--- config.mk ---
export PLATFORM = ihp-sg13g2
export DESIGN_NAME = key_event_decoder_flat
export DESIGN_NICKNAME = d
export VERILOG_FILES = /design/src/rtl/key_event_decoder_if.sv /design/src/rtl/key_event_decoder.sv /design/src/flat_wrapper.sv
export SDC_FILE = /design/constraint.sdc
export NUM_CORES = 1
export LEC_CHECK = 0
export BUFFER_PORTS_ARGS = -buffer_cell sg13g2_buf_4
export CAP_MARGIN = 20
export CORE_MARGIN = 20
export CORE_UTILIZATION = 60
export CTS_BUF_LIST = sg13g2_buf_2
export CTS_CLUSTER_DIAMETER = 30
export DETAILED_ROUTE_END_ITERATION = 12
export PLACE_DENSITY_LB_ADDON = 0.3
export REMOVE_ABC_BUFFERS = 1
export SLEW_MARGIN = 5
export SYNTH_ARGS = -nofsm -noshare
export SYNTH_HDL_FRONTEND = slang
export SYNTH_SLANG_ARGS = --single-unit
--- constraint.sdc ---
create_clock -name clk -period 2.55 [get_ports clk]
set_input_delay 0.3825 -clock clk [delete_from_list [all_inputs] [get_ports clk]]
set_output_delay 0.3825 -clock clk [all_outputs]
set_load 0.01 [all_outputs]
--- src/rtl/key_event_decoder_if.sv ---
// Key pin and command-pulse bundle for one front-panel key decoder.
// Pulses carry no valid/ready: each is a one-cycle strobe the consumer must sample, there is no backpressure.
interface key_event_decoder_if;
    logic key_in;
    logic key_level;
    logic short_out;
    logic long_out;
    logic double_out;
    logic repeat_out;

    modport master (
        output key_in,
        input  key_level,
        input  short_out,
        input  long_out,
        input  double_out,
        input  repeat_out
    );

    modport slave (
        input  key_in,
        output key_level,
        output short_out,
        output long_out,
        output double_out,
        output repeat_out
    );
endinterface

--- src/rtl/key_event_decoder.sv ---
// Push-button front end: sync, debounce, and short/long/double gesture pulses.
// Auto-repeat while long-held is built only when KEY_REPEAT_EN is defined.
module key_event_decoder #(
    parameter logic [19:0] DEB_MAX    = 20'd999_999,
    parameter logic [25:0] LONG_MAX   = 26'd49_999_999,
    parameter logic [23:0] GAP_MAX    = 24'd14_999_999,
    parameter logic [23:0] REPEAT_MAX = 24'd9_999_999
) (
    input  logic                  clk,
    input  logic                  rst,
    key_event_decoder_if.slave    kif,
    output logic [2:0]            dbg_state_o
);

    typedef enum logic [2:0] {
        IDLE      = 3'd0,
        PRESS1    = 3'd1,
        WAIT2     = 3'd2,
        PRESS2    = 3'd3,
        LONG_HOLD = 3'd4
    } state_t;

    state_t      state_q;
    logic        sync1_q;
    logic        sync2_q;
    logic        key_st_q;
    logic        key_st_d;
    logic        key_st_dly_q;
    logic [19:0] deb_cnt_q;
    logic [19:0] deb_cnt_d;
    logic [25:0] hold_cnt_q;
    logic [23:0] gap_cnt_q;
    logic        key_level_q;
    logic        short_q;
    logic        long_q;
    logic        double_q;
    logic        repeat_q;
    logic        press_evt;
    logic        rel_evt;

    // key_in is 0 when pressed, so the stable level idles at 1.
    always_comb begin
        deb_cnt_d = deb_cnt_q;
        key_st_d  = key_st_q;
        if (sync2_q == key_st_q) begin
            deb_cnt_d = '0;
        end else if (deb_cnt_q == DEB_MAX) begin
            key_st_d  = sync2_q;
            deb_cnt_d = '0;
        end else if (deb_cnt_q != '1) begin
            deb_cnt_d = deb_cnt_q + 20'd1;
        end
    end

    always_ff @(posedge clk or negedge rst) begin
        if (!rst) begin
            sync1_q      <= 1'b1;
            sync2_q      <= 1'b1;
            key_st_q     <= 1'b1;
            key_st_dly_q <= 1'b1;
            deb_cnt_q    <= '0;
            key_level_q  <= 1'b0;
        end else begin
            sync1_q      <= kif.key_in;
            sync2_q      <= sync1_q;
            key_st_q     <= key_st_d;
            key_st_dly_q <= key_st_q;
            deb_cnt_q    <= deb_cnt_d;
            key_level_q  <= ~key_st_q;
        end
    end

    assign press_evt = key_st_dly_q & ~key_st_q;
    assign rel_evt   = ~key_st_dly_q & key_st_q;

`ifdef KEY_REPEAT_EN
    logic [23:0] rep_cnt_q;
`else
    logic unused_repeat_max;
    assign unused_repeat_max = ^REPEAT_MAX;
`endif

    always_ff @(posedge clk or negedge rst) begin
        if (!rst) begin
            state_q    <= IDLE;
            hold_cnt_q <= '0;
            gap_cnt_q  <= '0;
            short_q    <= 1'b0;
            long_q     <= 1'b0;
            double_q   <= 1'b0;
            repeat_q   <= 1'b0;
`ifdef KEY_REPEAT_EN
            rep_cnt_q  <= '0;
`endif
        end else begin
            short_q  <= 1'b0;
            long_q   <= 1'b0;
            double_q <= 1'b0;
            repeat_q <= 1'b0;
            case (state_q)
                IDLE: begin
                    if (press_evt) begin
                        state_q    <= PRESS1;
                        hold_cnt_q <= '0;
                    end
                end
                PRESS1: begin
                    if (hold_cnt_q != '1) begin
                        hold_cnt_q <= hold_cnt_q + 26'd1;
                    end
                    // A release landing on the long threshold still counts as long.
                    if (hold_cnt_q == LONG_MAX) begin
                        long_q  <= 1'b1;
                        state_q <= rel_evt ? IDLE : LONG_HOLD;
`ifdef KEY_REPEAT_EN
                        rep_cnt_q <= '0;
`endif
                    end else if (rel_evt) begin
                        state_q   <= WAIT2;
                        gap_cnt_q <= '0;
                    end
                end
                WAIT2: begin
                    if (gap_cnt_q != '1) begin
                        gap_cnt_q <= gap_cnt_q + 24'd1;
                    end
                    if (press_evt) begin
                        double_q <= 1'b1;
                        state_q  <= PRESS2;
                    end else if (gap_cnt_q == GAP_MAX) begin
                        short_q <= 1'b1;
                        state_q <= IDLE;
                    end
                end
                PRESS2: begin
                    if (rel_evt) begin
                        state_q <= IDLE;
                    end
                end
                LONG_HOLD: begin
                    if (rel_evt) begin
                        state_q <= IDLE;
                    end
`ifdef KEY_REPEAT_EN
                    if (rel_evt) begin
                        rep_cnt_q <= '0;
                    end else if (rep_cnt_q == REPEAT_MAX) begin
                        repeat_q  <= 1'b1;
                        rep_cnt_q <= '0;
                    end else if (rep_cnt_q != '1) begin
                        rep_cnt_q <= rep_cnt_q + 24'd1;
                    end
`endif
                end
                default: begin
                    state_q <= IDLE;
                end
            endcase
        end
    end

    assign kif.key_level  = key_level_q;
    assign kif.short_out  = short_q;
    assign kif.long_out   = long_q;
    assign kif.double_out = double_q;
    assign kif.repeat_out = repeat_q;
    assign dbg_state_o    = state_q;

endmodule

--- src/flat_wrapper.sv ---
// flat-port wrapper written by rule: the top's interface ports become plain ports
module key_event_decoder_flat 
#(
    parameter logic [19:0] DEB_MAX    = 20'd999_999,
    parameter logic [25:0] LONG_MAX   = 26'd49_999_999,
    parameter logic [23:0] GAP_MAX    = 24'd14_999_999,
    parameter logic [23:0] REPEAT_MAX = 24'd9_999_999
)
  (clk, rst, dbg_state_o, kif_key_in, kif_key_level, kif_short_out, kif_long_out, kif_double_out, kif_repeat_out);
  key_event_decoder_if kif_i ();
  input  logic clk;
  input  logic rst;
  output logic [2:0] dbg_state_o;
  input wire logic [$bits(kif_i.key_in)-1:0] kif_key_in;
  output wire logic [$bits(kif_i.key_level)-1:0] kif_key_level;
  output wire logic [$bits(kif_i.short_out)-1:0] kif_short_out;
  output wire logic [$bits(kif_i.long_out)-1:0] kif_long_out;
  output wire logic [$bits(kif_i.double_out)-1:0] kif_double_out;
  output wire logic [$bits(kif_i.repeat_out)-1:0] kif_repeat_out;
  assign kif_i.key_in = kif_key_in;
  assign kif_key_level = kif_i.key_level;
  assign kif_short_out = kif_i.short_out;
  assign kif_long_out = kif_i.long_out;
  assign kif_double_out = kif_i.double_out;
  assign kif_repeat_out = kif_i.repeat_out;
  key_event_decoder #(.DEB_MAX(DEB_MAX), .LONG_MAX(LONG_MAX), .GAP_MAX(GAP_MAX), .REPEAT_MAX(REPEAT_MAX)) u_core (.clk(clk), .rst(rst), .kif(kif_i), .dbg_state_o(dbg_state_o));
endmodule
Yosys cells after proc, flatten, opt, wreduce, memory -nomap -nowiden
Index checks and enable logic that the tools add are counted.

word-level totals
  logic and storage cells = 73
  bits in read-only memories = 0
  memories = 0
  bits in registers = 81
  latch bits = 0
  bits in writable memories = 0

cells by class
  add/subtract/negate cells = 3
  shift operators = 0
  bitwise operators = 5
  reductions and logical operators = 9
  $lt $le $gt $ge = 0
  equal/unequal tests = 19
  multipliers = 0
  div/mod/pow operators = 0
  multiplexer cells = 25

operators by type and width
  operator               count
  $mux 24                3
  $mux 20                3
  $mux 26                2
  $pmux 26 s2            1
  $pmux 24 s2            1
  $add 26x1->26 const B  1
  $eq 26x26->1 const B   1
  $ne 26x26->1 const B   1
  $add 24x1->24 const B  1
  $eq 24x24->1 const B   1
  $ne 24x24->1 const B   1
  $mux 3                 7
  $add 20x1->20 const B  1
  $eq 20x20->1 const B   1
  $ne 20x20->1 const B   1
  $pmux 3 s4             1
  $ne 2x1->1 const B     5
  $reduce_and 4->1       2
  $mux 1                 7
  $eq 3x2->1 const B     2
  $ne 3x1->1 const B     2
  $reduce_bool 2->1      2
  $eq 3x1->1 const B     1
  $eq 3x3->1 const B     1
  9 further kinds        12

Depth between registers and ports, before layout
Gate-level depths: netlist of the first run.

  depth in word-level cells = 5
  gate-level depth with buffers = 10
  depth with buffers taken out = 6

Least setup slack after synthesis of the first run
No wires, ideal clock.

  path type = register -> register
  start = reg u_core.gap_cnt_q[0]
  end = reg u_core.gap_cnt_q[23]
  stages on the path, launching flop included = 10
  clock period less this slack = 1,360 ps
  arrival = 1,232 ps
  required time = 2,422 ps
  setup time = 128 ps
  slack = 1,190 ps
  cell sequence = dfrbpq_1 > buf_8 > and4_1 > buf_8 > nand4_1 > buf_4 > nor4_2 > and3_2 > nand3_1 > a22oi_1

on the way
  cells in the longest elaborated chain, start to end = 3

RTL lines
  item                                                    line                                                text
  from (decl)                                             key_event_decoder.sv:32                             logic [23:0] gap_cnt_q;
  from (signal assigned)                                  key_event_decoder.sv:125                            gap_cnt_q <= gap_cnt_q + 24'd1;
  $add 24x1->24 / $ne 24x24->1 (equally long branches)    key_event_decoder.sv:125, key_event_decoder.sv:124
  $mux 24 / $ne 2x1->1 (equally long branches)            -
  $pmux 24 s2 / $reduce_and 4->1 (equally long branches)  -

Parallel ways exist; a longest one is shown, timed or not. The select of a mux whose other input is x is not followed.
A chain may end at the register's enable or synchronous reset.

Worst setup path in the final report of the first run
  start = reg u_core.hold_cnt_q[19]
  end = reg u_core.gap_cnt_q[11]

on the way
  cells in the longest elaborated chain, start to end = 3

RTL lines
  item                        line                      text
  from (decl)                 key_event_decoder.sv:31   logic [25:0] hold_cnt_q;
  from (signal assigned)      key_event_decoder.sv:109  hold_cnt_q <= hold_cnt_q + 26'd1;
  $eq 26x26->1                key_event_decoder.sv:112  if (hold_cnt_q == LONG_MAX) begin
  $ne 2x2->1 (no line)        -
  $reduce_and 4->1 (no line)  -

Every way passes these cells.

==> results by stage, run 1 <==
Drt:
- The final antenna-violating net count is 0.
- In this run, the number of DRC markers left after iteration 0 of detailed routing was around 210.
- Across all layers, the routed design uses 3641 vias.
- The average routed wire per standard cell is 23.54 um.
- The final layout contains routed wiring with a total length of about 13 mm.
- The first detailed-routing pass took 4 iterations.
- The number of vias per cell after detailed routing is 6.743.
- For this run, design rule violations remaining after detail routing come to 0.

Worst setup path:
- Setup slack on the worst reg-to-reg path comes out at 0.86 ns.
- Walking the worst path, the cells encountered are nand4_1 > nor4_2 > a21oi_1 > a21oi_2 > buf_1 > buf_1 > a21oi_1 > o21ai_1.
- The signal arrival time at the worst endpoint is 1.89 ns.
- The required time of the worst setup path is 2.76 ns.
- The peak fanout along the critical path is 8.
- The worst setup path is launched from a flop.
- The number of cells on the worst reg-to-reg path is 8.
- The critical path's slowest cell is sg13g2_dfrbpq_1.
- Together, buffers and inverters on the worst path number 2.
- The longest individual stage delay on the worst path is 0.25 ns.
- The capturing element type of the critical path is a flop.
- In this run the critical register-to-register path is captured at u_core.gap_cnt_q[11].
- The type of the worst setup path is reg -> reg.
- On the critical path the largest part of the delay comes from compound AO/OA/AOI/OAI gates.
- In this run the critical register-to-register path is launched from u_core.hold_cnt_q[19].

Synth:
- By instance count, the leading cell after synthesis is sg13g2_dfrbpq_1.
- The proportion of synthesized area in mux cells is 0.01577.
- By area the synthesized netlist is led by sg13g2_dfrbpq_1 (49%), sg13g2_o21ai_1 (5.5%), sg13g2_nor2_1 (5.2%).
- The mean area per synthesized cell is 15.92 um^2.
- For this run, the number of Yosys warnings is 1.
- The share of the synthesized area in the top cell type is 0.4927.
- The simple-gate share of the synthesized area is 0.2735.
- The post-synthesis xor/xnor area fraction is 0.04866.
- Ranked by instance count, the synthesized netlist is headed by sg13g2_dfrbpq_1 (81), sg13g2_nor2_1 (58), sg13g2_o21ai_1 (49), sg13g2_nand2_1 (43), sg13g2_a21oi_1 (35).
- The gate count after technology mapping is about 510.
- The post-synthesis cell type with the largest combined area is sg13g2_dfrbpq_1.
- The synthesized-area fraction occupied by ao, oa, aoi and oai cells came to 0.1108.
- The number of unique standard cell types used by synthesis is 34.
- Among all flip-flop cells after synthesis, the most frequent one is sg13g2_dfrbpq_1.
- The mapped netlist covers 8054 um^2.
- In this run, synthesis produced a sequential element count of 81.
- By area, the combinational part of the netlist is dominated by simple AND/OR/NAND/NOR gates.
- The sequential cell area fraction in the yosys report is 0.4927.

Finish:
- The number of antenna diodes is 0.
- Measured on the finished design, the core utilization comes to 0.6537.
- The sequential cells in the finished layout cover a total of roughly 4000 um^2.
- The layout has 633 filler cells.
- The area growth from synthesis to final layout is 2.929%.
- The multi-input combinational cells in the finished layout cover a total of 3614 um^2.
- The proportion of layout cells with a drive suffix above 1 is 0.06111.
- The post-layout net count is 530.
- The summed area of non-filler cells in the final layout is 8290 um^2.

Die:
- The core region is 12680 um^2.
- Across the placement rows, the number of tap cells is 0.
- The top-level port count is 11.
- The die outline height is 155.9 um.
- Row generation in the floorplan step produced 29 rows.
- For this configuration, the core starts out at a cell density of 0.6351.
- The die footprint is 24290 um^2.
- The horizontal extent of the die is 155.9 um.

Clocking:
- The buffer cell driving the clock tree root is sg13g2_buf_2.
- Counting the buffers created by CTS gives 17.
- The CTS tree is done.
- The quantity of hold-fixing buffers added after cts is 0.
- The clock slew at the register clock pins of the worst setup and hold paths is 0.08 ns.
- The number of clock sinks is 81.
- Counting along the longest clock path gives a buffer depth of 2.
- The post-CTS repair timing setup buffer count is 0.
- The clock tree synthesis step divided the H-tree into 4 levels.
- After clock tree synthesis, the repair step resized 0 gates.
- The later pin in the worst-skew pair is clocked with a latency of 0.34 ns.

Status:
- The checks that failed: fanout limit.
- The run finished, with violations left.

Timing:
- The slew of the pin with the lowest slew margin is 0.3387 ns.
- The clock skew after layout is 0.01127 ns.
- Setup repair after global routing left no endpoint under its margin.
- The number of max-slew violations in the final report is 0.
- Setup violations remaining at the end of the flow were counted as 0.
- Hold timing on the final database bottoms out at a slack of 0.1603 ns.
- The final hold violation count is 0.
- In the finished design, the share of the clock period the worst path needs comes to 0.6609.
- The number of max-fanout violations in the final report is 1.
- Summed over all failing endpoints, the final setup total negative slack is 0 ns.
- The clock period minus final worst setup slack is 1.685 ns.
- Timing would allow up to slightly below 600 MHz.
- The worst slew margin relative to its limit is 0.8649.

Power:
- The static leakage is between 300 and 400 nW.
- VDD sags by at most 2.584 mV.
- The ratio of total power to cell area is around 260 nW/um^2.

Place:
- The placed instances occupy a cell area of 8054 um^2.
- Detailed placement ended at an HPWL of 9.376 mm.
- The count of port buffers added during placement is 9.
- The final weighted congestion of routability-driven global placement is between 0.4 and 0.5.

Global routing:
- Across every metal layer, demand over resource in global routing totals 0.07498.
- The largest net degree at the start of global routing is 17.
- After global routing the overflow that remains totals 0.
- The via count of the first global-routing pass came to 3661.
- The initial antenna violation count is 0.
- The first-pass GRT wire length is ~21 mm.

Min path:
- The path type of the worst min-delay path is in -> reg.
- The worst hold path begins at kif_key_in.
- The depth of the worst hold-timing path is 2.
- For hold timing, the worst endpoint is u_core.sync1_q.

Job:
- The number of max-cap violations is 0.
## logic make-up after synthesis
family                    count (synthesis)
buffers and inverters                    58
AOI/OAI and AO/OA                        94
and+or+nand+nor                         238
other                                     1
muxes                                     7
xor gates and xnor gates                 27
DFF                                      81
## area by class of cell
| type | count | share of cell area |
|---|---|---|
| clock inverters | 15 | 0.009849 |
| clock buffers | 17 | 0.01860 |
| flip-flops and latches | 81 | 0.4787 |
| inverters | 20 | 0.01313 |
| tie cells | 1 | 0.0008755 |
| repair buffers | 40 | 0.04290 |
| multi-input cells | 366 | 0.4360 |
## metal layers
layer / track usage / part of all wire / routed length (um)
Metal2: 0.1941 / 0.52 / 6581
Metal3: 0.1147 / 0.45 / 5699
Metal4: 0.0005703 / 0.034 / 432
Metal5: 0 / 0 / 0
## report_power, final
group / total (W) / switching, W / internal, W
Combinational: 0.0000304 / 0.0000222 / 0.00000815
Clock: 0.000441 / 0.000293 / 0.000148
Sequential: 0.00171 / 0.00000241 / 0.00170
Total: 0.00218 / 0.000318 / 0.00186
## flip-flops by register name (all words and copies together), names as in the netlist
name,flops
u_core.kif.short_out,1
u_core.key_st_q,1
u_core.kif.key_level,1
u_core.kif.long_out,1
u_core.key_st_dly_q,1
u_core.dbg_state_o,3
u_core.kif.double_out,1
u_core.sync1_q,1
u_core.sync2_q,1
u_core.deb_cnt_q,20
u_core.hold_cnt_q,26
u_core.gap_cnt_q,24
## through the flow
step / setup WS [ns] / power, W / std cells
finish: 0.8646 / 0.002178 / 540
detailed placement: 0.9404 / 0.001772 / 508
global placement: 1.007 / 0.001771 / 508
floorplan: 1.075 / 0.001749 / 468
global route: 0.7218 / 0.002240 / 540
CTS: 0.8915 / 0.002188 / 540
## worst register-to-register path, delay by kind of cell, from the launching register on
kind / cells / stage delay, ns
AO/OA/AOI/OAI: 4 / 0.49
buffers and inverters: 2 / 0.36
flip-flops: 1 / 0.25
AND/OR/NAND/NOR: 2 / 0.47
## worst max path at each step
stage / from / slack [ns] / endpoint / depth (start not counted)
6_report: u_core.hold_cnt_q[19] / 0.86 / u_core.gap_cnt_q[11] / 8
5_1_grt: u_core.hold_cnt_q[19] / 0.72 / u_core.gap_cnt_q[19] / 8
4_1_cts: u_core.hold_cnt_q[19] / 0.89 / u_core.gap_cnt_q[11] / 8
3_5_place_dp: u_core.hold_cnt_q[19] / 0.94 / u_core.gap_cnt_q[11] / 8
3_3_place_gp: u_core.hold_cnt_q[19] / 1.01 / u_core.gap_cnt_q[11] / 8
2_1_floorplan: u_core.dbg_state_o[0] / 1.08 / u_core.hold_cnt_q[6] / 5
## layout by cell type (no fill, tap or decap), types with 9 or more instances in the layout
| cell | count |
|---|---|
| sg13g2_and4_1 | 15 |
| sg13g2_a21oi_1 | 35 |
| sg13g2_nor3_1 | 14 |
| sg13g2_nor2_1 | 58 |
| sg13g2_buf_1 | 31 |
| sg13g2_nand2b_1 | 9 |
| sg13g2_xnor2_1 | 16 |
| sg13g2_nor4_1 | 11 |
| sg13g2_dfrbpq_1 | 81 |
| sg13g2_buf_2 | 17 |
| sg13g2_nand4_1 | 21 |
| sg13g2_o21ai_1 | 49 |
| sg13g2_inv_1 | 35 |
| sg13g2_nand3_1 | 27 |
| sg13g2_xor2_1 | 11 |
| sg13g2_nand2_1 | 43 |
| sg13g2_buf_4 | 9 |
| sg13g2_and2_1 | 13 |
No activity file was read; power rests on OpenSTA's default activity.
==> inputs of run 2 (changes only) <==
==> constraint.sdc (replaced) <==
create_clock -name clk -period 1.7 [get_ports clk]
set_input_delay 0.255 -clock clk [delete_from_list [all_inputs] [get_ports clk]]
set_output_delay 0.255 -clock clk [all_outputs]
set_load 0.01 [all_outputs]
==> results by stage, run 2 (synthesis results as in run 1) <==
Global routing:
- The Metal4 track demand over resource in global routing is 0.002662 (+0.002091).
- The initial antenna violation count is 0 (unchanged).
- The most crowded layer after global routing is Metal2.
- The total congestion overflow after global routing was 0 (unchanged).
- The via count of the first global-routing pass is 3578 (-2.3%).
- The Metal3 demand-to-capacity share in global routing came to 0.1153 (+0.0005822).
- The Metal2 layer usage reported by global route is 0.1823 (-0.01179).
- The global router's overall resource usage is 0.07303 (-0.001945).
- The largest net degree at the start of global routing was 17 (unchanged).
- The first-pass GRT wire length is 20.87 mm (-2.6%).

Finish:
- The summed area of non-filler cells in the final layout came to 8450 um^2 (+1.9%).
- The proportion of layout cells with a drive suffix above 1 is 0.06429 (+0.003175).
- The number of flip-flops under the largest register name is 26 (unchanged).
- The number of filler instances in the final layout came to 619 (-2.2%).
- The number of antenna diodes is 0 (unchanged).
- The post-layout net count is 550 (+3.8%).
- The top cell types in the final layout, fill and taps aside, are sg13g2_dfrbpq_1 (81), sg13g2_nor2_1 (58), sg13g2_o21ai_1 (49).
- Leaving out fill and tap cells, the most frequent cell in the layout is sg13g2_dfrbpq_1.
- The area growth from synthesis to final layout is 4.911%.
- The top register by number of flip-flops is u_core.hold_cnt_q.
- In the final layout, the registers with the most flip-flops are u_core.hold_cnt_q (26), u_core.gap_cnt_q (24), u_core.deb_cnt_q (20).

Drt:
- The number of optimization iterations in the first detailed-route pass is 4 (unchanged).
- The iteration-0 DRC count of the detailed router was 244 (+19%).
- The total via count after detailed routing is 3665 (+0.66%).
- The average routed wire per standard cell was 22.08 um (-6.2%).
- The number of vias per cell after detailed routing is 6.545 (-2.9%).
- The final antenna-violating net count is 0 (unchanged).
- The final wirelength was 12.37 mm (-2.7%).
- The number of remaining DRC errors came to 0 (unchanged).

Timing:
- The number of max-slew violations in the final report is 0 (unchanged).
- The final hold violation count is 0 (unchanged).
- The worst slew margin relative to its limit came to 0.8740 (+0.009127).
- The part of the cycle the worst path needs was 0.9304 (+0.2695).
- Setup repair after global routing left no endpoint under its margin.
- The top achievable clock speed is 632.2 MHz (+6.6%).
- The clock period minus final worst setup slack is 1.582 ns (-0.1037 ns).
- The number of setup violations in the final report is 0 (unchanged).
- The worst hold slack after final layout is 0.2057 ns (+0.04535 ns).
- The slew of the pin with the lowest slew margin is 0.3158 ns (-0.02288 ns).
- The aggregate negative setup slack is 0 ns (unchanged).
- The number of max-fanout violations in the final report came to 1 (unchanged).
- The clock skew after layout is 0.01273 ns (+0.001456 ns).
- The slack of the critical path is 0.1183 ns (-0.7463 ns).

Worst setup path:
- The worst setup path is captured at a flop.
- The longest individual stage delay on the worst path is 0.30 ns (+0.05 ns).
- The signal arrival time at the worst endpoint is 1.81 ns (-0.08 ns).
- The worst path buffer plus inverter count is 0 (-2).
- The worst setup path is of the reg -> reg kind.
- The peak fanout along the critical path was 7 (-1).
- The required time of the worst setup path was 1.93 ns (-0.83 ns).
- The slowest stage of the critical path belongs to the cell sg13g2_nand4_1.
- The kind of cell with the highest combined delay along the critical path is simple AND/OR/NAND/NOR gates.
- The minimum setup slack among reg-to-reg paths is 0.12 ns (-0.75 ns).
- The critical path startpoint category is a flop.
- The critical path goes through and4_1 > nand4_1 > or3_1 > nand2_1 > nor4_1 > mux2_1.

Die:
- The horizontal extent of the die came to 155.9 um (unchanged).
- The well tap count is 0 (unchanged).
- The site row count is 29 (unchanged).
- The die footprint is 24290 um^2 (unchanged).
- The die outline height is 155.9 um (unchanged).
- The top-level port count is 11 (unchanged).
- The starting density of the core is 0.6351 (unchanged).
- The core region area is 12680 um^2 (unchanged).

Clocking:
- The number of clock sinks was 81 (unchanged).
- CTS placed an instance of sg13g2_buf_2 at the clock tree root.
- The level count of the clock H-tree came to 4 (unchanged).
- The clock slew at the register clock pins of the worst setup and hold paths is 0.07 ns (about the same).
- The number of buffers on the longest clock path is 2 (unchanged).
- The CTS tree is done.
- The number of buffers created by CTS is 17 (unchanged).
- The clock latency at the later pin of the worst-skew pair is 0.35 ns (about the same).

Power:
- The clock share of power is 0.199 (-0.004).
- The peak supply drop is 3.349 mV (+30%).
- The internal portion of total power is 0.002794 W (+50%).
- The switching power total is 0.0004646 W (+46%).
- The register share of total power was 0.786 (+0.003).
- The ratio of total power to cell area is 385.7 nW/um^2 (+47%).
- The switching part of the total power was 0.1426 (-0.003486).
- The combinational share of power is 0.015 (about the same).
- The static leakage was 300.4 nW (-2.6%).

Min path:
- The worst hold path belongs to the class reg -> reg.

Place:
- The placed wire-length estimate was 9.242 mm (-1.4%).
- The final weighted congestion of routability-driven global placement is 0.4832 (+1.1%).
- The cell area after placement is 8141 um^2 (+1.1%).
- The count of port buffers added during placement was 9 (unchanged).
- The worst slack at placement was 0.07169 ns (-0.8688 ns).

Job:
- The number of max-cap violations came to 0 (unchanged).

Status:
- The final reports fail on fanout limit.
- The flow ran to the end, but the final reports show violations.
[run 2: layout make-up]
| cell class | count | area (um^2) | share of cell area |
|---|---|---|---|
| clock inverters | 15 | 81.65 | 0.009663 |
| multi-input cells | 366 | 3614 | 0.4277 |
| clock buffers | 17 | 154.2 | 0.01825 |
| inverters | 20 | 108.9 | 0.01288 |
| repair buffers | 60 | 515.3 | 0.06098 |
| flip-flops and latches | 81 | 3968 | 0.4696 |
| tie cells | 1 | 7.258 | 0.0008589 |
[run 2: power groups by stage]
| stage | registers [W] | clock network (W) | logic (W) |
|---|---|---|---|
| 2_1_floorplan | 0.00261 | 0 | 0.00000977 |
| 3_3_place_gp | 0.00261 | 0 | 0.0000485 |
| 3_5_place_dp | 0.00261 | 0 | 0.0000505 |
| 4_1_cts | 0.00256 | 0.000672 | 0.0000505 |
| 5_1_grt | 0.00255 | 0.000754 | 0.0000563 |
| 6_report | 0.00256 | 0.000647 | 0.0000504 |
[run 2: timing repair]
action                                 in CTS  in global routing
hold buffers                                0                  1
setup endpoints to repair                   0                 22
setup buffers                               0                  7
endpoints found under the hold margin       0                  1
resized for setup                           0                  0
[run 2: per-stage QoR]
| stage | power (W) | cells | util |
|---|---|---|---|
| 4_1_cts | 0.003282 | 552 | 0.6606 |
| 5_1_grt | 0.003362 | 560 | 0.6663 |
| 3_5_place_dp | 0.002663 | 520 | 0.6420 |
| 2_1_floorplan | 0.002623 | 468 | - |
| 6_report | 0.003259 | 560 | 0.6663 |
| 3_3_place_gp | 0.002661 | 520 | 0.6420 |
[run 2: metal layers]
layer	routed length (um)	share of wire
Metal4	515	0.042
Metal2	6310	0.51
Metal3	5542	0.45
Metal5	0	0
[run 2: final timing paths]
kind	from	to	depth (start not counted)
worst max register to register	u_core.hold_cnt_q[13]	u_core.hold_cnt_q[6]	6
worst min register to register	u_core.sync1_q	u_core.sync2_q	0
worst min-delay path	u_core.sync1_q	u_core.sync2_q	0
worst max-delay path	u_core.hold_cnt_q[13]	u_core.hold_cnt_q[6]	6
max in group asynchronous	rst	u_core.gap_cnt_q[23]	3
min in group asynchronous	rst	u_core.gap_cnt_q[7]	2
